The PDK used here is ASAP7 with modified .lib files: the timing, capacitance and power values were changed, while the .lef, .gds and wire RC files are unchanged. All results below are for the modified .lib, and differ from what the original PDK gives.

File: config.mk
export PLATFORM = asap7
export DESIGN_NAME = clock_multiplier
export DESIGN_NICKNAME = d
export VERILOG_FILES = /design/src/rtl/clock_multiplier.sv
export SDC_FILE = /design/constraint.sdc
export NUM_CORES = 1
export LEC_CHECK = 0
export ABC_AREA = 1
export BC_NLDM_LIB_FILES = /design/modified/asap7sc7p5t_AO_RVT_FF_nldm_211120.lib /design/modified/asap7sc7p5t_INVBUF_RVT_FF_nldm_220122.lib /design/modified/asap7sc7p5t_OA_RVT_FF_nldm_211120.lib /design/modified/asap7sc7p5t_SIMPLE_RVT_FF_nldm_211120.lib /design/modified/asap7sc7p5t_SEQ_RVT_FF_nldm_220123.lib
export BUFFER_PORTS_ARGS = -buffer_cell BUFx2_ASAP7_75t_R
export CORE_ASPECT_RATIO = 0.7
export CORE_MARGIN = 1.5
export CORE_UTILIZATION = 70
export CORNER = BC
export CTS_BUF_LIST = BUFx8_ASAP7_75t_R
export DETAILED_ROUTE_END_ITERATION = 12
export MAX_ROUTING_LAYER = M5
export PLACE_DENSITY = 0.89
export SETUP_SLACK_MARGIN = 15.0
export SYNTH_ARGS = -nofsm -noshare
export SYNTH_HDL_FRONTEND = slang
export SYNTH_SLANG_ARGS = --single-unit
export TNS_END_PERCENT = 5
File: constraint.sdc
# times in ps, capacitances in fF
create_clock -name clk_in -period 237 [get_ports clk_in]
set_input_delay 47.4 -clock clk_in [delete_from_list [all_inputs] [get_ports clk_in]]
set_output_delay 47.4 -clock clk_in [all_outputs]
set_load 3 [all_outputs]
File: src/rtl/clock_multiplier.sv
// clock_multiplier: phase-accumulator NCO running on clk_in.
// The accumulator advances by PHASE_INC every cycle and its top bit is
// the synthesized clock, so f_out = f_in * PHASE_INC / 2^ACC_WIDTH with
// no long-term drift. Residual phase is kept in the low bits, which is
// what keeps the average frequency exact when the ratio is not integral.
// rst_n is a synchronous, active-HIGH reset despite its name.
module clock_multiplier #(
    parameter int unsigned     ACC_WIDTH = 32,
    parameter longint unsigned PHASE_INC = 64'd42949673
) (
    input  logic clk_in,
    input  logic rst_n,
    output logic clk_out
);

    // Largest legal increment: half a turn, giving f_in/2 output.
    localparam longint unsigned HALF_TURN = 64'd1 << (ACC_WIDTH - 32'd1);

    // Increment truncated to accumulator width; legal values always fit.
    localparam logic [ACC_WIDTH-1:0] INC = ACC_WIDTH'(PHASE_INC);

    // Reject configurations that would otherwise alias silently.
    if ((ACC_WIDTH < 32'd4) || (ACC_WIDTH > 32'd48)) begin : g_bad_width
        $error("clock_multiplier: ACC_WIDTH=%0d outside 4..48", ACC_WIDTH);
    end
    if ((PHASE_INC < 64'd1) || (PHASE_INC > HALF_TURN)) begin : g_bad_inc
        $error("clock_multiplier: PHASE_INC=%0d outside 1..2^(ACC_WIDTH-1)", PHASE_INC);
    end

    logic [ACC_WIDTH-1:0] acc_r;
    logic [ACC_WIDTH-1:0] acc_next_s;

    // Next phase: clear on reset, otherwise add the increment and let
    // the carry fall off the top (modulo-2^ACC_WIDTH wrap).
    always_comb begin
        acc_next_s = {ACC_WIDTH{1'b0}};
        if (rst_n) begin
            acc_next_s = {ACC_WIDTH{1'b0}};
        end else begin
            acc_next_s = acc_r + INC;
        end
    end

    // Phase accumulator register; the only state in the block.
    always_ff @(posedge clk_in) begin
        acc_r <= acc_next_s;
    end

    // Output comes straight from the accumulator MSB flop, so it cannot
    // glitch and carries no combinational logic after the register.
    assign clk_out = acc_r[ACC_WIDTH-1];

endmodule

File: asap7_excerpts/config.mk
# Some lines of asap7/config.mk
# A value set with ?= is a default, which the design's own settings replace.
export DONT_USE_CELLS          = *x1p*_ASAP7* *xp*_ASAP7*
export DONT_USE_CELLS          += SDF* ICG*
export MIN_ROUTING_LAYER       ?= M2
export MIN_CLK_ROUTING_LAYER   ?= M4
export MAX_ROUTING_LAYER       ?= M7
File: asap7_excerpts/tech.lef
# Some lines of asap7/lef/asap7_tech_1x_201209.lef
LAYER M2
  TYPE ROUTING ;
  DIRECTION HORIZONTAL ;
  WIDTH 0.018 ;
  PITCH 0.045 0.036 ;
END M2
LAYER M3
  TYPE ROUTING ;
  DIRECTION VERTICAL ;
  PITCH 0.036 ;
  WIDTH 0.018 ;
END M3
LAYER M4
  TYPE ROUTING ;
  DIRECTION HORIZONTAL ;
  PITCH 0.048 ;
  WIDTH 0.024 ;
END M4
LAYER M5
  TYPE ROUTING ;
  DIRECTION VERTICAL ;
  PITCH 0.048 ;
  WIDTH 0.024 ;
END M5
LAYER M6
  TYPE ROUTING ;
  DIRECTION HORIZONTAL ;
  PITCH 0.064 ;
  WIDTH 0.032 ;
END M6
LAYER M7
  TYPE ROUTING ;
  DIRECTION VERTICAL ;
  PITCH 0.064 ;
  WIDTH 0.032 ;
  TYPE ROUTING ;
  DIRECTION VERTICAL ;
END M7
# Some lines of asap7/lef/asap7sc7p5t_28_R_1x_220121a.lef
SITE asap7sc7p5t
  CLASS CORE ;
  SIZE 0.054 BY 0.270 ;
END asap7sc7p5t
File: asap7_excerpts/setRC.tcl
# Some lines of asap7/setRC.tcl
# Resistance in kohm and capacitance in fF, per um of wire. Final timing uses extracted values instead.
set_layer_rc -layer M2 -resistance 4.62311E-02 -capacitance 1.84542E-01
set_layer_rc -layer M3 -resistance 3.63251E-02 -capacitance 1.53955E-01
set_layer_rc -layer M4 -resistance 2.03083E-02 -capacitance 1.89434E-01
set_layer_rc -layer M5 -resistance 1.93005E-02 -capacitance 1.71593E-01
set_layer_rc -layer M6 -resistance 1.18619E-02 -capacitance 1.76146E-01
set_layer_rc -layer M7 -resistance 1.25311E-02 -capacitance 1.47030E-01
set_wire_rc -signal -resistance 3.23151E-02 -capacitance 1.73323E-01
set_wire_rc -clock -resistance 5.13971E-02 -capacitance 1.44549E-01
File: asap7_excerpts/modified/cells.lib
/* modified .lib (not the original values) */
/* An excerpt, not the whole library; the values are the modified ones that the flow read. It holds,
   for a selection of cell families, the type with the most instances after synthesis (run 1). It
   also covers part of the worst setup path after synthesis (run 1). Delay tables are given for some
   arcs of that path, cut to the rows and columns near its slews and loads. Further tables are
   examples, with their first few index points only. All files have the units and conditions of the
   first. Everything else is left out. */
/* /design/modified/asap7sc7p5t_AO_RVT_FF_nldm_211120.lib (modified) */
library (asap7sc7p5t_AO_RVT_FF_nldm_211120) {
  delay_model : table_lookup;
  capacitive_load_unit (1,ff);
  leakage_power_unit : "1pW";
  time_unit : "1ps";
  voltage_unit : "1V";
  nom_voltage : 0.77;
  lu_table_template (delay_template_7x7_x1) {
    variable_1 : input_net_transition;
    variable_2 : total_output_net_capacitance;
  }
  cell (AOI21x1_ASAP7_75t_R) {
    area : 0.11664;
    leakage_power () {
      value : 29.8933;
    }
    pin (Y) {
      direction : output;
      function : "(!A1 * !B) + (!A2 * !B)";
      max_capacitance : 23.04;
      timing () {
        related_pin : "A1";
        timing_sense : negative_unate;
        timing_type : combinational;
        cell_rise (delay_template_7x7_x1) {
          index_1 ("5, 10");
          index_2 ("0.36, 0.72, 1.44");
          values ( \
            "3.64057, 4.27267, 5.47704", \
            "4.21409, 4.9168, 6.14203" \
          );
        }
      }
    }
    pin (A1) {
      direction : input;
      capacitance : 1.28938;
    }
    pin (A2) {
      direction : input;
      capacitance : 1.13336;
    }
    pin (B) {
      direction : input;
      capacitance : 1.29128;
    }
  }
}
/* /design/modified/asap7sc7p5t_INVBUF_RVT_FF_nldm_220122.lib (modified) */
library (asap7sc7p5t_INVBUF_RVT_FF_nldm_211120) {
  lu_table_template (delay_template_7x7_x1) {
    variable_1 : input_net_transition;
    variable_2 : total_output_net_capacitance;
  }
  cell (BUFx2_ASAP7_75t_R) {
    area : 0.0729;
    leakage_power () {
      value : 35.6612;
    }
    pin (Y) {
      direction : output;
      function : "A";
      max_capacitance : 92.16;
      timing () {
        related_pin : "A";
        timing_sense : positive_unate;
        timing_type : combinational;
        cell_rise (delay_template_7x7_x1) {
          index_1 ("5, 10");
          index_2 ("1.44, 2.88, 5.76");
          values ( \
            "7.05815, 8.33019, 10.5858", \
            "7.90625, 9.17505, 11.432" \
          );
        }
      }
    }
    pin (A) {
      direction : input;
      capacitance : 0.54819;
    }
  }
  cell (INVx1_ASAP7_75t_R) {
    area : 0.04374;
    leakage_power () {
      value : 21.8529;
    }
    pin (Y) {
      direction : output;
      function : "!A";
      max_capacitance : 46.08;
    }
    pin (A) {
      direction : input;
      capacitance : 0.581159;
    }
  }
  cell (INVx5_ASAP7_75t_R) {
    area : 0.10206;
    pin (Y) {
      direction : output;
      function : "!A";
      max_capacitance : 184.32;
      timing () {
        related_pin : "A";
        timing_sense : negative_unate;
        timing_type : combinational;
        cell_rise (delay_template_7x7_x1) {
          index_1 ("20, 40");
          index_2 ("2.88, 5.76, 11.52, 23.04");
          values ( \
            "6.13313, 8.19665, 11.3514, 16.3877", \
            "8.11733, 10.8375, 15.1149, 21.537" \
          );
        }
      }
    }
    pin (A) {
      direction : input;
      capacitance : 2.74416;
    }
  }
}
/* /design/modified/asap7sc7p5t_OA_RVT_FF_nldm_211120.lib (modified) */
library (asap7sc7p5t_OA_RVT_FF_nldm_211120) {
  lu_table_template (delay_template_7x7_x1) {
    variable_1 : input_net_transition;
    variable_2 : total_output_net_capacitance;
  }
  cell (OA21x2_ASAP7_75t_R) {
    area : 0.10206;
    leakage_power () {
      value : 43.8054;
    }
    pin (Y) {
      direction : output;
      function : "(A1 * B) + (A2 * B)";
      max_capacitance : 92.16;
      timing () {
        related_pin : "A1";
        timing_sense : positive_unate;
        timing_type : combinational;
        cell_rise (delay_template_7x7_x1) {
          index_1 ("5, 10");
          index_2 ("1.44, 2.88");
          values ( \
            "11.5195, 13.3833", \
            "12.5959, 14.4601" \
          );
        }
      }
    }
    pin (A1) {
      direction : input;
      capacitance : 0.581256;
    }
    pin (A2) {
      direction : input;
      capacitance : 0.609581;
    }
    pin (B) {
      direction : input;
      capacitance : 0.598142;
    }
  }
}
/* /design/modified/asap7sc7p5t_SIMPLE_RVT_FF_nldm_211120.lib (modified) */
library (asap7sc7p5t_SIMPLE_RVT_FF_nldm_250407) {
  lu_table_template (delay_template_7x7) {
    variable_1 : input_net_transition;
    variable_2 : total_output_net_capacitance;
  }
  power_lut_template (power_template_7x7) {
    variable_1 : input_transition_time;
    variable_2 : total_output_net_capacitance;
  }
  cell (AND2x2_ASAP7_75t_R) {
    area : 0.08748;
    cell_leakage_power : 56.6615;
    leakage_power () {
      value : 56.6615;
    }
    pin (Y) {
      direction : output;
      function : "(A * B)";
      max_capacitance : 92.16;
    }
    pin (A) {
      direction : input;
      capacitance : 0.520285;
    }
    pin (B) {
      direction : input;
      capacitance : 0.53085;
    }
  }
  cell (AND2x4_ASAP7_75t_R) {
    area : 0.1458;
    pin (Y) {
      direction : output;
      function : "(A * B)";
      max_capacitance : 184.32;
      timing () {
        related_pin : "A";
        timing_sense : positive_unate;
        timing_type : combinational;
        cell_rise (delay_template_7x7) {
          index_1 ("5, 10");
          index_2 ("2.88, 5.76, 11.52");
          values ( \
            "11.3273, 13.3261, 16.7762", \
            "12.107, 14.1062, 17.5579" \
          );
        }
      }
    }
    pin (A) {
      direction : input;
      capacitance : 1.03803;
    }
    pin (B) {
      direction : input;
      capacitance : 1.00032;
    }
  }
  cell (NAND2x1_ASAP7_75t_R) {
    area : 0.08748;
    cell_leakage_power : 42.3532;
    leakage_power () {
      value : 42.3532;
    }
    pin (Y) {
      direction : output;
      function : "(!A) + (!B)";
      max_capacitance : 46.08;
      internal_power () {
        related_pin : "B";
        rise_power (power_template_7x7) {
          index_1 ("5, 10, 20");
          index_2 ("0.72, 1.44");
          values ( \
            "0.150215, 0.164234", \
            "0.137005, 0.149168", \
            "0.132335, 0.139611" \
          );
        }
      }
    }
    pin (A) {
      direction : input;
      capacitance : 1.25162;
    }
    pin (B) {
      direction : input;
      capacitance : 1.25344;
    }
  }
  cell (NAND2x2_ASAP7_75t_R) {
    area : 0.1458;
    pin (Y) {
      direction : output;
      function : "(!A) + (!B)";
      max_capacitance : 92.16;
      timing () {
        related_pin : "B";
        timing_sense : negative_unate;
        timing_type : combinational;
        cell_rise (delay_template_7x7) {
          index_1 ("5, 10");
          index_2 ("1.44, 2.88, 5.76");
          values ( \
            "4.05923, 5.40319, 7.95718", \
            "5.0707, 6.42682, 8.99296" \
          );
        }
      }
    }
    pin (A) {
      direction : input;
      capacitance : 2.43494;
    }
    pin (B) {
      direction : input;
      capacitance : 2.57724;
    }
  }
  cell (NOR2x1_ASAP7_75t_R) {
    area : 0.08748;
    cell_leakage_power : 27.065;
    leakage_power () {
      value : 27.065;
    }
    pin (Y) {
      direction : output;
      function : "(!A * !B)";
      max_capacitance : 46.08;
      internal_power () {
        related_pin : "B";
        rise_power (power_template_7x7) {
          index_1 ("5, 10");
          index_2 ("0.72, 1.44, 2.88");
          values ( \
            "0.343838, 0.351785, 0.358175", \
            "0.335004, 0.341593, 0.350278" \
          );
        }
      }
    }
    pin (A) {
      direction : input;
      capacitance : 0.838869;
    }
    pin (B) {
      direction : input;
      capacitance : 0.850226;
    }
  }
  cell (NOR2x2_ASAP7_75t_R) {
    area : 0.1458;
    pin (Y) {
      direction : output;
      function : "(!A * !B)";
      max_capacitance : 92.16;
      timing () {
        related_pin : "B";
        timing_sense : negative_unate;
        timing_type : combinational;
        cell_rise (delay_template_7x7) {
          index_1 ("5, 10");
          index_2 ("1.44, 2.88");
          values ( \
            "3.10598, 4.11545", \
            "3.81498, 4.88555" \
          );
        }
      }
    }
    pin (A) {
      direction : input;
      capacitance : 1.6234;
    }
    pin (B) {
      direction : input;
      capacitance : 1.71447;
    }
  }
  cell (NOR3x1_ASAP7_75t_R) {
    area : 0.16038;
    pin (Y) {
      direction : output;
      function : "(!A * !B * !C)";
      max_capacitance : 46.08;
      timing () {
        related_pin : "A";
        timing_sense : negative_unate;
        timing_type : combinational;
        cell_fall (delay_template_7x7) {
          index_1 ("5, 10");
          index_2 ("1.44, 2.88");
          values ( \
            "4.35636, 6.17202", \
            "5.08976, 6.9231" \
          );
        }
      }
    }
    pin (A) {
      direction : input;
      capacitance : 1.10513;
    }
    pin (B) {
      direction : input;
      capacitance : 1.0753;
    }
    pin (C) {
      direction : input;
      capacitance : 1.04504;
    }
  }
  cell (OR2x2_ASAP7_75t_R) {
    area : 0.08748;
    cell_leakage_power : 42.7196;
    leakage_power () {
      value : 42.7196;
    }
    pin (Y) {
      direction : output;
      function : "(A) + (B)";
      max_capacitance : 92.16;
      timing () {
        related_pin : "A";
        timing_sense : positive_unate;
        timing_type : combinational;
        cell_rise (delay_template_7x7) {
          index_1 ("5, 10, 20");
          index_2 ("1.44, 2.88");
          values ( \
            "6.99901, 8.15311", \
            "7.76376, 8.91486", \
            "9.20509, 10.3562" \
          );
        }
      }
    }
    pin (A) {
      direction : input;
      capacitance : 0.499484;
    }
    pin (B) {
      direction : input;
      capacitance : 0.497677;
    }
  }
}
/* /design/modified/asap7sc7p5t_SEQ_RVT_FF_nldm_220123.lib (modified) */
library (asap7sc7p5t_SEQ_RVT_FF_nldm_220123) {
  lu_table_template (delay_template_7x7) {
    variable_1 : input_net_transition;
    variable_2 : total_output_net_capacitance;
  }
  power_lut_template (passive_power_template_7x1) {
    variable_1 : input_transition_time;
  }
  cell (DFFHQNx1_ASAP7_75t_R) {
    area : 0.2916;
    leakage_power () {
      value : 113.024;
    }
    pin (QN) {
      direction : output;
      function : "IQN";
      max_capacitance : 46.08;
      timing () {
        related_pin : "CLK";
        timing_sense : non_unate;
        timing_type : rising_edge;
        cell_fall (delay_template_7x7) {
          index_1 ("5, 10");
          index_2 ("5.76, 11.52");
          values ( \
            "29.2468, 37.8178", \
            "30.1333, 38.6958" \
          );
        }
      }
    }
    pin (CLK) {
      direction : input;
      capacitance : 0.52723;
      internal_power () {
        when : "(!D * !QN)";
        fall_power (passive_power_template_7x1) {
          index_1 ("5, 10");
          values ( \
            "0.576651, 0.571996" \
          );
        }
      }
    }
    pin (D) {
      direction : input;
      capacitance : 0.627563;
    }
    ff (IQN,IQNN) {
      clocked_on : "CLK";
      next_state : "!D";
    }
  }
}
(results with the modified .lib)
# [The excerpt's cells in the synthesized netlist (run 1)]
[synth_cell_usage] lib_cell="NOR2x1" n=56 total_area_um2=4.899
[synth_cell_usage] lib_cell="NOR2x2" n=33 total_area_um2=4.811
[synth_cell_usage] lib_cell="INVx1" n=33 total_area_um2=1.443
[synth_cell_usage] lib_cell="DFFHQNx1" n=32 total_area_um2=9.331
[synth_cell_usage] lib_cell="NOR3x1" n=29 total_area_um2=4.651
[synth_cell_usage] lib_cell="NAND2x1" n=22 total_area_um2=1.925
[synth_cell_usage] lib_cell="OA21x2" n=10 total_area_um2=1.021
[synth_cell_usage] lib_cell="NAND2x2" n=9 total_area_um2=1.312
[synth_cell_usage] lib_cell="AOI21x1" n=7 total_area_um2=0.816
[synth_cell_usage] lib_cell="AND2x2" n=7 total_area_um2=0.612
[synth_cell_usage] lib_cell="OR2x2" n=3 total_area_um2=0.262
[synth_cell_usage] lib_cell="BUFx2" n=3 total_area_um2=0.219
[synth_cell_usage] lib_cell="INVx5" n=2 total_area_um2=0.204
[synth_cell_usage] lib_cell="AND2x4" n=1 total_area_um2=0.146
[synth_cell_usage] lib_cell="types not in the excerpt (14)" n=37 total_area_um2=4.738
[synth_cell_usage] lib_cell="all cells" n=284 total_area_um2=36.392

# [Slew, load and delay along the worst setup path after synthesis (run 1)]
# No wires, ideal clock.
[synth_launch] path_kind="register -> register" launch_clk_at_ps=0.0
[synth_path_arcs] lib_cell="DFFHQNx1" arc="CLK->QN" edge_in_out="rise->fall" in_slew_ps=0.0 fanout=5 load_fF=7.57 cell_delay_ps=31.0 out_arrival_ps=31.0
[synth_path_arcs] lib_cell="INVx5" arc="A->Y" edge_in_out="fall->rise" in_slew_ps=27.0 fanout=5 load_fF=6.16 cell_delay_ps=9.4 out_arrival_ps=40.4
[synth_path_arcs] lib_cell="NOR2x2" arc="B->Y" edge_in_out="rise->fall" in_slew_ps=11.3 fanout=2 load_fF=3.16 cell_delay_ps=5.0 out_arrival_ps=45.4
[synth_path_arcs] lib_cell="NAND2x2" arc="B->Y" edge_in_out="fall->rise" in_slew_ps=6.2 fanout=1 load_fF=1.57 cell_delay_ps=4.4 out_arrival_ps=49.9
[synth_path_arcs] lib_cell="NOR2x2" arc="A->Y" edge_in_out="rise->fall" in_slew_ps=6.7 fanout=3 load_fF=2.45 cell_delay_ps=4.4 out_arrival_ps=54.3
[synth_path_arcs] lib_cell="INVx1" arc="A->Y" edge_in_out="fall->rise" in_slew_ps=5.4 fanout=1 load_fF=1.11 cell_delay_ps=5.0 out_arrival_ps=59.3
[synth_path_arcs] lib_cell="NOR3x1" arc="A->Y" edge_in_out="rise->fall" in_slew_ps=6.8 fanout=2 load_fF=2.67 cell_delay_ps=6.2 out_arrival_ps=65.5
[synth_path_arcs] lib_cell="NOR2x2" arc="A->Y" edge_in_out="fall->rise" in_slew_ps=11.4 fanout=3 load_fF=3.86 cell_delay_ps=5.9 out_arrival_ps=71.4
[synth_path_arcs] lib_cell="AND2x4" arc="A->Y" edge_in_out="rise->rise" in_slew_ps=7.8 fanout=1 load_fF=1.66 cell_delay_ps=10.9 out_arrival_ps=82.3
[synth_path_arcs] lib_cell="INVx3" arc="A->Y" edge_in_out="rise->fall" in_slew_ps=5.3 fanout=1 load_fF=1.71 cell_delay_ps=3.3 out_arrival_ps=85.6
[synth_path_arcs] lib_cell="NOR2x2" arc="B->Y" edge_in_out="fall->rise" in_slew_ps=3.6 fanout=1 load_fF=0.63 cell_delay_ps=2.3 out_arrival_ps=88.0
[synth_path_end] arrival_time_ps=88.0 t_required_ps=228.5 setup_slack_ps=140.5

(results with the modified .lib)
==> metrics.txt, run 1 <==
First DRT Iteration DRCs=25; Hold Violations, Final=0; Detailed Route WL=530 um; # hold bufs at CTS=0; Die Y=9.03 um; DR top layer=M5; die area=105 um2; vias in the first global route=1980; global placement routability congestion=0.650; maximum VDD drop=5860 uV; CTS tree=built; Fin Setup TNS=0 ps; chip width=11.6 um; final setup fails=0; final global-route overflow total=0; vias per inst=6.20; crit-path cells=BUFx2 -> INVx1 -> AND2x2 -> OA21x2; ys async rst share=0%; gr usage total=8.77%; max FFs per register=32; Wirelength per Cell=1.61 um; DR WL M4=38 um; clock-pin slew on the worst setup and hold paths=6 ps; largest area contributor in the netlist=DFFHQNx1; area of the core=48.7 um2; Syn-to-layout area delta=4.21%; largest cells by area after synthesis=DFFHQNx1, NOR2x1, NOR2x2; Worst-Margin Slew=64.1 ps; Final Max Slew Viols=0; # nets final=288; CP required=250 ps; Util after Layout=77.9%; Pleak=0.0130 uW; CP Capture Type=flop; Antenna diodes=0; port bufs=2; adder-cell share of the synthesized area=0%; Most flops, register=acc_r; worst-path fanout max=20; Vias=2041; syn avg cell area=0.128 um2; max cap viols=0; DRT Pass-1 Iters=2; status=finished clean; share of post-route cells with drive strength above 1=32.4%; WP buf/inv=2; period utilization=54.2%; Cell Area, Synth=36.4 um2; Resized cells post-CTS=0; Clock Skews=1.31 ps; sequential area share after synthesis=25.6%; Pwr Density=14000 nW/um2; Hold/Removal Path Class=reg -> reg; Final min period=129 ps; global-route wire length before repair=908 um; clock tree buffer depth=2; kind of start point of the critical path=input port; Yosys cell types=28; CTS Sinks=32; Top FF cell, synth=DFFHQNx1; top-area cell type share of the netlist area=25.6%; Worst slew margin=80.0%; unrepaired setup endpoints after global routing=false; post-synthesis simple-gate area fraction=57.6%; Residual DRC=0; Mapped Cells=284; Top Ports=3; xor and xnor fraction of the mapped netlist area=0%; Post-Syn Nets=286; wl on M2=246 um; Site Rows=21; DRT antenna net count=0; register bit total from synthesis=32; top flop regs=acc_r (32); slowest CP cell=INVx1; H-tree levels=2; CTS root buf=BUFx8; critical path type=in -> reg; Arr. time, crit path=142 ps; synth warn=1; largest net degree at the start of global routing=21; wire length on M3=239 um; Highest Clock Rate=7.78 GHz; CTS Buf Count=5; cell family with most CP delay=buffers and inverters; delay of the slowest critical-path stage=37 ps; starting density of the core=74.8%; compound-cell area share of the yosys netlist=8.01%; largest family of logic cells by synthesized area=simple AND/OR/NAND/NOR gates; worst-skew pair later-pin latency=20 ps; Post-CTS Setup Inserts=0; detailed placement HPWL=426 um
[tightest hold or removal path, cell delays in order (launching register included)]
cell and delay [ps]:
DFFHQNx1 20, NOR2x1 4, NOR3x1 3
[per-stage QoR]
step	power [uW]	setup WS [ps]	std cells	hold slack (ps)	instance area [um2]
finish	530	108	329	21.3	37.9
CTS	532	110	329	21.3	37.9
detailed placement	401	88.1	321	21.1	36.9
floorplan	391	141	284	20.2	36.4
global route	548	105	329	22.0	37.9
global placement	398	90.5	321	21.0	36.9
[power breakdown]
group	internal, uW	total (uW)	switching, uW
clock network	56.8	131	74.6
registers	188	231	43.0
logic	52.8	167	115
total	298	530	232
[final cells by class]
cell class / count / area (um2)
clock buffers: 5 / 0.875
clock inverters: 3 / 0.146
fillers: 235 / 10.8
multi-input cells: 199 / 23.9
repair buffers: 2 / 0.146
inverters: 46 / 2.32
well taps: 42 / 1.22
flip-flops and latches: 32 / 9.33
[layout by cell type (no fill, tap or decap), types with 5 or more instances in the layout]
| master | n |
|---|---|
| OAI21x1 | 6 |
| OA21x2 | 10 |
| NOR2x1 | 56 |
| NAND2x2 | 9 |
| DFFHQNx1 | 32 |
| AND2x2 | 7 |
| NOR3x1 | 29 |
| AOI21x1 | 7 |
| NOR3x2 | 5 |
| NOR2x2 | 33 |
| INVx2 | 10 |
| NAND2x1 | 22 |
| INVx1 | 35 |
| BUFx8 | 5 |
[worst paths after layout]
kind / start / end / slack, ps / cells after the start
worst max-delay path: rst_n / acc_r[2] / 108 / 4
worst min-delay path: acc_r[31] / acc_r[31] / 21 / 2
worst max register to register: acc_r[15] / acc_r[21] / 124 / 9
worst min register to register: acc_r[31] / acc_r[31] / 21 / 2
[kinds of logic after synthesis]
group / Yosys count
and+or+nand+nor: 172
buffers and inverters: 53
DFF: 32
AOI/OAI and AO/OA: 27
[layer usage]
layer	vias to the layer above	GRT usage (%)
M1	866	-
M2	1100	16.9
M3	69	12.4
M4	6	1.97
M5	0	1.39
M6	0	-
M7	-	-
[cells in the mapped netlist (3+ instances only)]
cell and n:
OA21x2 10, DFFHQNx1 32, BUFx2 3, INVx2 9
INVx1 33, AOI21x1 7, NOR2x2 33, NOR3x1 29
NAND2x1 22, NAND2x2 9, NOR2x1 56, NOR3x2 5
AND2x2 7, OR2x2 3, OAI21x1 6
(Power assumes the default switching activity.)
==> run 2: changes to the inputs <==
--- a/config.mk
+++ b/config.mk
@@ -10,12 +10,12 @@
 export BUFFER_PORTS_ARGS = -buffer_cell BUFx2_ASAP7_75t_R
 export CORE_ASPECT_RATIO = 0.7
 export CORE_MARGIN = 1.5
-export CORE_UTILIZATION = 70
+export CORE_UTILIZATION = 65
 export CORNER = BC
 export CTS_BUF_LIST = BUFx8_ASAP7_75t_R
 export DETAILED_ROUTE_END_ITERATION = 12
 export MAX_ROUTING_LAYER = M5
-export PLACE_DENSITY = 0.89
+export PLACE_DENSITY = 0.84
 export SETUP_SLACK_MARGIN = 15.0
 export SYNTH_ARGS = -nofsm -noshare
 export SYNTH_HDL_FRONTEND = slang
==> constraint.sdc (replaced) <==
# times in ps, capacitances in fF
create_clock -name clk_in -period 130 [get_ports clk_in]
set_input_delay 26 -clock clk_in [delete_from_list [all_inputs] [get_ports clk_in]]
set_output_delay 26 -clock clk_in [all_outputs]
set_load 3 [all_outputs]
(results with the modified .lib)
==> run 2 against run 1 <==
  * Via count fell by 2.9%
  * Worst setup slack lost 82 ps
  * Clock skew down 0.083 ps
  * Largest cell class unchanged
  * Register-to-register slack worse by 98 ps
  * Clock power is 91% higher
  * Largest power group unchanged
  * Sequential cell count stayed put
  * Final cell count up 1.5%
  * Sequential power up 82%
  * Sequential share of layout area fell by 0.24 points
  * Routed wire length down 5.7%
==> metrics.txt, run 2 (synthesis results as in run 1) <==
maximum VDD drop=9720 uV (+66%); kind of start point of the critical path=flop; clock tree buffer depth=2 (unchanged); Pint=548 uW (+84%); DRT antenna net count=0 (unchanged); Hold/Removal Path Class=reg -> reg; Clock Skews=1.22 ps (-0.0834 ps); Worst Hold Launch=acc_r[31]; Residual DRC=0 (unchanged); Antenna diodes=0 (unchanged); Most flops, register=acc_r; DRT Pass-1 Iters=2 (unchanged); final setup fails=0 (unchanged); share of post-route cells with drive strength above 1=33.8% (+1.4 points); Util after Layout=72.4% (-5.5 points); global-route wire length before repair=872 um (-4.0%); Critical R2R Capture=acc_r[21]; Sequential Power Share=43.0% (-0.6 points); critical path type=reg -> reg; Arr. time, crit path=116 ps (-26 ps); CTS root buf=BUFx8; Pwr Density=25500 nW/um2 (+82%); Site Rows=22 (+4.8%); period utilization=79.4%; most frequent cells in the layout=NOR2x1, INVx1, NOR2x2, DFFHQNx1, NOR3x1; Pleak=0.0132 uW (+1.0%); max FFs per register=32 (unchanged); sw frac=43.9% (+0.068 points); Highest Clock Rate=9.69 GHz; combinational share of power=31.4% (-0.2 points); Final min period=103 ps; area of the core=52.9 um2 (+8.7%); R2R Setup Slk=27 ps (-98 ps); largest net degree at the start of global routing=20 (-4.8%); status=finished clean; most common cell after layout, fill and taps aside=NOR2x1; vias per inst=5.93 (-4.4%); NetSw=428 uW (+84%); Hold EP=acc_r[31]; port bufs=2 (unchanged); Worst slew margin=83.7% (+3.7 points); final global-route overflow total=0 (unchanged); Wirelength per Cell=1.50 um (-7.1%); CTS Sinks=32 (unchanged); # hold bufs at CTS=0 (unchanged); First DRT Iteration DRCs=29 (+16%); clock-pin slew on the worst setup and hold paths=7 ps (about the same); Top Ports=3 (unchanged); detailed placement HPWL=405 um (-4.9%); # nets final=291 (+1.0%); Die Y=9.26 um (+2.5%); worst-path fanout max=5 (-75%); gr usage total=7.97% (-0.81 points); top flop regs=acc_r (32); Post-CTS Setup Inserts=0 (unchanged); die area=111 um2 (+5.4%); max cap viols=0 (unchanged); WHS Path Cells=2 (unchanged); R2R Path Start=acc_r[14]; H-tree levels=2 (unchanged); Final Max Slew Viols=0 (unchanged); CP required=143 ps (-107 ps); global placement routability congestion=0.572 (-12%); starting density of the core=68.8% (-6.0 points); CTS Buf Count=5 (unchanged); chip width=11.9 um (+2.8%); CTS tree=built; clock power share=25.6% (+0.8 points); Detailed Route WL=500 um (-5.7%); vias in the first global route=1902 (-3.9%); Resized cells post-CTS=0 (unchanged); Fin Setup TNS=0 ps (unchanged); Vias=1981 (-2.9%); Syn-to-layout area delta=5.25%; Reg2Reg Depth=10 (+1); Worst-Margin Slew=52.3 ps (-11.8 ps); Hold Violations, Final=0 (unchanged); CP Capture Type=flop; unrepaired setup endpoints after global routing=false; worst-skew pair later-pin latency=20 ps (about the same)
run 2: cell type report:
| cell class | instances | area [um2] |
|---|---|---|
| fill | 277 | 14.6 |
| multi-input combinational | 199 | 23.9 |
| inverter | 46 | 2.32 |
| clock inverter | 3 | 0.204 |
| tap | 44 | 1.28 |
| clock buffer | 5 | 0.875 |
| timing repair buffer | 5 | 0.408 |
| sequential | 32 | 9.33 |
run 2: power by group through the flow:
stage	Clock [uW]	Sequential [uW]	Combinational, uW
global route	265	423	322
detailed placement	0	424	306
CTS	254	420	308
finish	250	420	306
floorplan	0	402	310
global placement	0	424	304
run 2: metal layers:
| layer | vias up | GRT usage [%] | wire length, um |
|---|---|---|---|
| M7 | - | - | 0 |
| M6 | 0 | - | 0 |
| M5 | 0 | 1.45 | 9 |
| M4 | 10 | 1.77 | 27 |
| M3 | 44 | 9.89 | 217 |
| M2 | 1055 | 17.0 | 246 |
| M1 | 872 | - | - |
run 2: how the worst max path moves through the flow:
stage	from	endpoint	depth (start not counted)
CTS	acc_r[14]	acc_r[21]	10
finish	acc_r[14]	acc_r[21]	10
floorplan	acc_r[14]	acc_r[21]	10
global route	acc_r[14]	acc_r[23]	11
detailed placement	acc_r[14]	acc_r[21]	10
global placement	acc_r[14]	acc_r[21]	10
run 2: critical path: stages (launching register included):
cell,delay (ps)
DFFHQNx1,33
INVx5,10
NOR2x2,5
NAND2x2,5
NOR2x2,5
INVx1,5
NOR3x1,6
NOR2x2,6
AND2x4,11
INVx3,3
NOR2x2,2
run 2: through the flow:
stage / std cells / setup slack, ps / cell area (um2) / total power [uW] / hold WS (ps)
2_1_floorplan: 284 / 33.5 / 36.4 / 712 / 20.2
3_3_place_gp: 326 / 28.6 / 37.2 / 727 / 20.8
3_5_place_dp: 326 / 27.4 / 37.2 / 731 / 22.0
4_1_cts: 334 / 28.0 / 38.3 / 982 / 22.3
5_1_grt: 334 / 23.4 / 38.3 / 1010 / 22.8
6_report: 334 / 26.8 / 38.3 / 976 / 22.5
==> run 3: changes to the inputs <==
==> constraint.sdc (replaced) <==
# times in ps, capacitances in fF
create_clock -name clk_in -period 96 [get_ports clk_in]
set_input_delay 19.2 -clock clk_in [delete_from_list [all_inputs] [get_ports clk_in]]
set_output_delay 19.2 -clock clk_in [all_outputs]
set_load 3 [all_outputs]
(results with the modified .lib)
==> run 3 against run 2 <==
  * Clock skew is 0.21 ps higher
  * Clock-buffer cell count is the same
  * Critical endpoint unchanged
  * Combinational power rose by 79%
  * Global-route usage up 1.3 points
  * Worst setup slack worse by 25 ps
==> metrics.txt, run 3 (synthesis results as in run 1) <==
status=finished clean; die area=111 um2 (unchanged); Pleak=0.0149 uW (+13%); maximum VDD drop=15000 uV (+54%); global-route wire length before repair=1.02 mm (+17%); Residual DRC=0 (unchanged); worst-path fanout max=4 (-1); vias in the first global route=2214 (+16%); Antenna diodes=0 (unchanged); Arr. time, crit path=106 ps (-10 ps); Worst-Margin Slew=32.7 ps (-19.6 ps); DRT antenna net count=0 (unchanged); First DRT Iteration DRCs=20 (-31%); CTS Sinks=32 (unchanged); Fill cells=234 (-16%); share of post-route cells with drive strength above 1=42.8% (+9.0 points); most common cell after layout, fill and taps aside=NOR2x1; Die Y=9.26 um (unchanged); Worst slew margin=89.8% (+6.1 points); Critical Path Most Common Cell=NOR2x2; Critical R2R Capture=acc_r[21]; Pwr Density=32800 nW/um2 (+29%); DP Worst Slack=0.554 ps (-26.8 ps); port bufs=2 (unchanged); unrepaired setup endpoints after global routing=true; chip width=11.9 um (unchanged); final global-route overflow total=0 (unchanged); Crit. path cell count=9 (-1); clock tree buffer depth=2 (unchanged); WHS Path Cells=3 (+1); gr usage total=9.29% (+1.3 points); Highest Clock Rate=10.6 GHz (+9.6%); # nets final=330 (+13%); CP Capture Type=flop; wire length on M3=287 um (+32%); top flop regs=acc_r (32); starting density of the core=68.8% (unchanged); R2R Setup Slk=2 ps (-25 ps); Detailed Route WL=591 um (+18%); crit-path cells=INVx5 -> NOR2x2 -> NAND2x2 -> NOR2x2 -> AO21x2 -> NOR2x2 -> AND2x4 -> INVx3 -> NOR2x2; most frequent cells in the layout=NOR2x1, BUFx3, NOR2x2, INVx1, DFFHQNx1; Hold Violations, Final=0 (unchanged); Final Max Slew Viols=0 (unchanged); Top Ports=3 (unchanged); CTS Buf Count=5 (unchanged); kind of start point of the critical path=flop; delay of the slowest critical-path stage=30 ps (-2 ps); Final min period=94.2 ps (-9.01 ps); multi-input logic area=24.2 um2 (+1.3%); vias per inst=6.07 (+2.4%); max FFs per register=32 (unchanged); DRT Pass-1 Iters=2 (unchanged); H-tree levels=2 (unchanged); Syn-to-layout area delta=15.5%; Most flops, register=acc_r; wl on M2=254 um (+3.3%); Vias=2253 (+14%); Site Rows=22 (unchanged); Worst Hold Launch=rst_n; WP buf/inv=2 (-1); max cap viols=0 (unchanged); clock-pin slew on the worst setup and hold paths=6 ps (about the same); critical path type=reg -> reg; CTS root buf=BUFx8; Hold/Removal Path Class=in -> reg; Fin Setup TNS=0 ps (unchanged); largest net degree at the start of global routing=20 (unchanged); CP required=108 ps (-35 ps); # hold bufs at CTS=0 (unchanged); global placement routability congestion=0.541 (-5.4%); cell family with most CP delay=simple AND/OR/NAND/NOR gates; Hold EP=acc_r[25]; area of the core=52.9 um2 (unchanged); R2R Path Start=acc_r[14]; CTS tree=built; Worst setup startpoint=acc_r[14]; period utilization=98.1% (+19 points); final setup fails=0 (unchanged); slowest CP cell=DFFHQNx2; Reg area=9.35 um2 (+0.16%); Clock Skews=1.43 ps (+0.211 ps); final worst slack=1.83 ps (-25.0 ps); worst-skew pair later-pin latency=19 ps (about the same); DR WL M4=43 um (+59%); detailed placement HPWL=448 um (+10%); Reg2Reg Depth=9 (-1); Wirelength per Cell=1.59 um (+6.4%)
==> run 3: per-stage QoR <==
step / std cells / area, um2 / utilization, % / power (uW) / hold slack (ps)
2_1_floorplan: 284 / 36.4 / - / 965 / 20.2
3_3_place_gp: 351 / 39.5 / 74.7 / 1040 / 20.8
3_5_place_dp: 351 / 39.5 / 74.7 / 1050 / 22.1
4_1_cts: 370 / 41.7 / 78.7 / 1370 / 21.0
5_1_grt: 371 / 42.0 / 79.4 / 1430 / 21.6
6_report: 371 / 42.0 / 79.4 / 1380 / 20.7
==> run 3: worst max-delay path by stage <==
stage                end  slack, ps
6_report       acc_r[21]          2
5_1_grt        acc_r[21]       -0.5
4_1_cts        acc_r[21]          4
3_5_place_dp   acc_r[21]        0.6
3_3_place_gp   acc_r[17]          2
2_1_floorplan  acc_r[21]          2
==> run 3: repair_timing <==
action                                 4_1_cts  5_1_grt
setup endpoints to repair                   24       26
gates resized for setup                      2        4
endpoints found under the hold margin        0        0
pin swaps                                   10       19
setup buffers                               13        1
==> run 3: power by group <==
part           switching, uW  leakage [uW]  internal [uW]  total, uW
Sequential              55.9       0.00388            465        521
Clock                    172      0.000323            137        309
Combinational            363        0.0107            186        549
Total                    591        0.0149            789       1380
==> run 3: worst reg2reg max path, stage by stage, from the launching register on <==
cell      delay [ps]
DFFHQNx2          30
INVx5              7
NOR2x2             5
NAND2x2            6
NOR2x2             4
AO21x2            12
NOR2x2             5
AND2x4            11
INVx3              4
NOR2x2             3
==> run 3: layout make-up <==
class                           count  area share, %
Clock buffer                        5           2.08
Clock inverter                      1          0.104
Inverter                           46           5.59
Multi-Input combinational cell    199           57.6
Sequential cell                    32           22.2
Tap cell                           44           3.05
Timing Repair Buffer               44           9.37
==> run 3: metal layers <==
layer / up-vias / part of all wire, % / global-route usage (%)
M1: 947 / - / -
M2: 1233 / 43 / 17.7
M5: 0 / 1.0 / 1.00
M6: 0 / 0 / -
M3: 65 / 49 / 13.7
M4: 8 / 7.3 / 2.29
M7: - / 0 / -
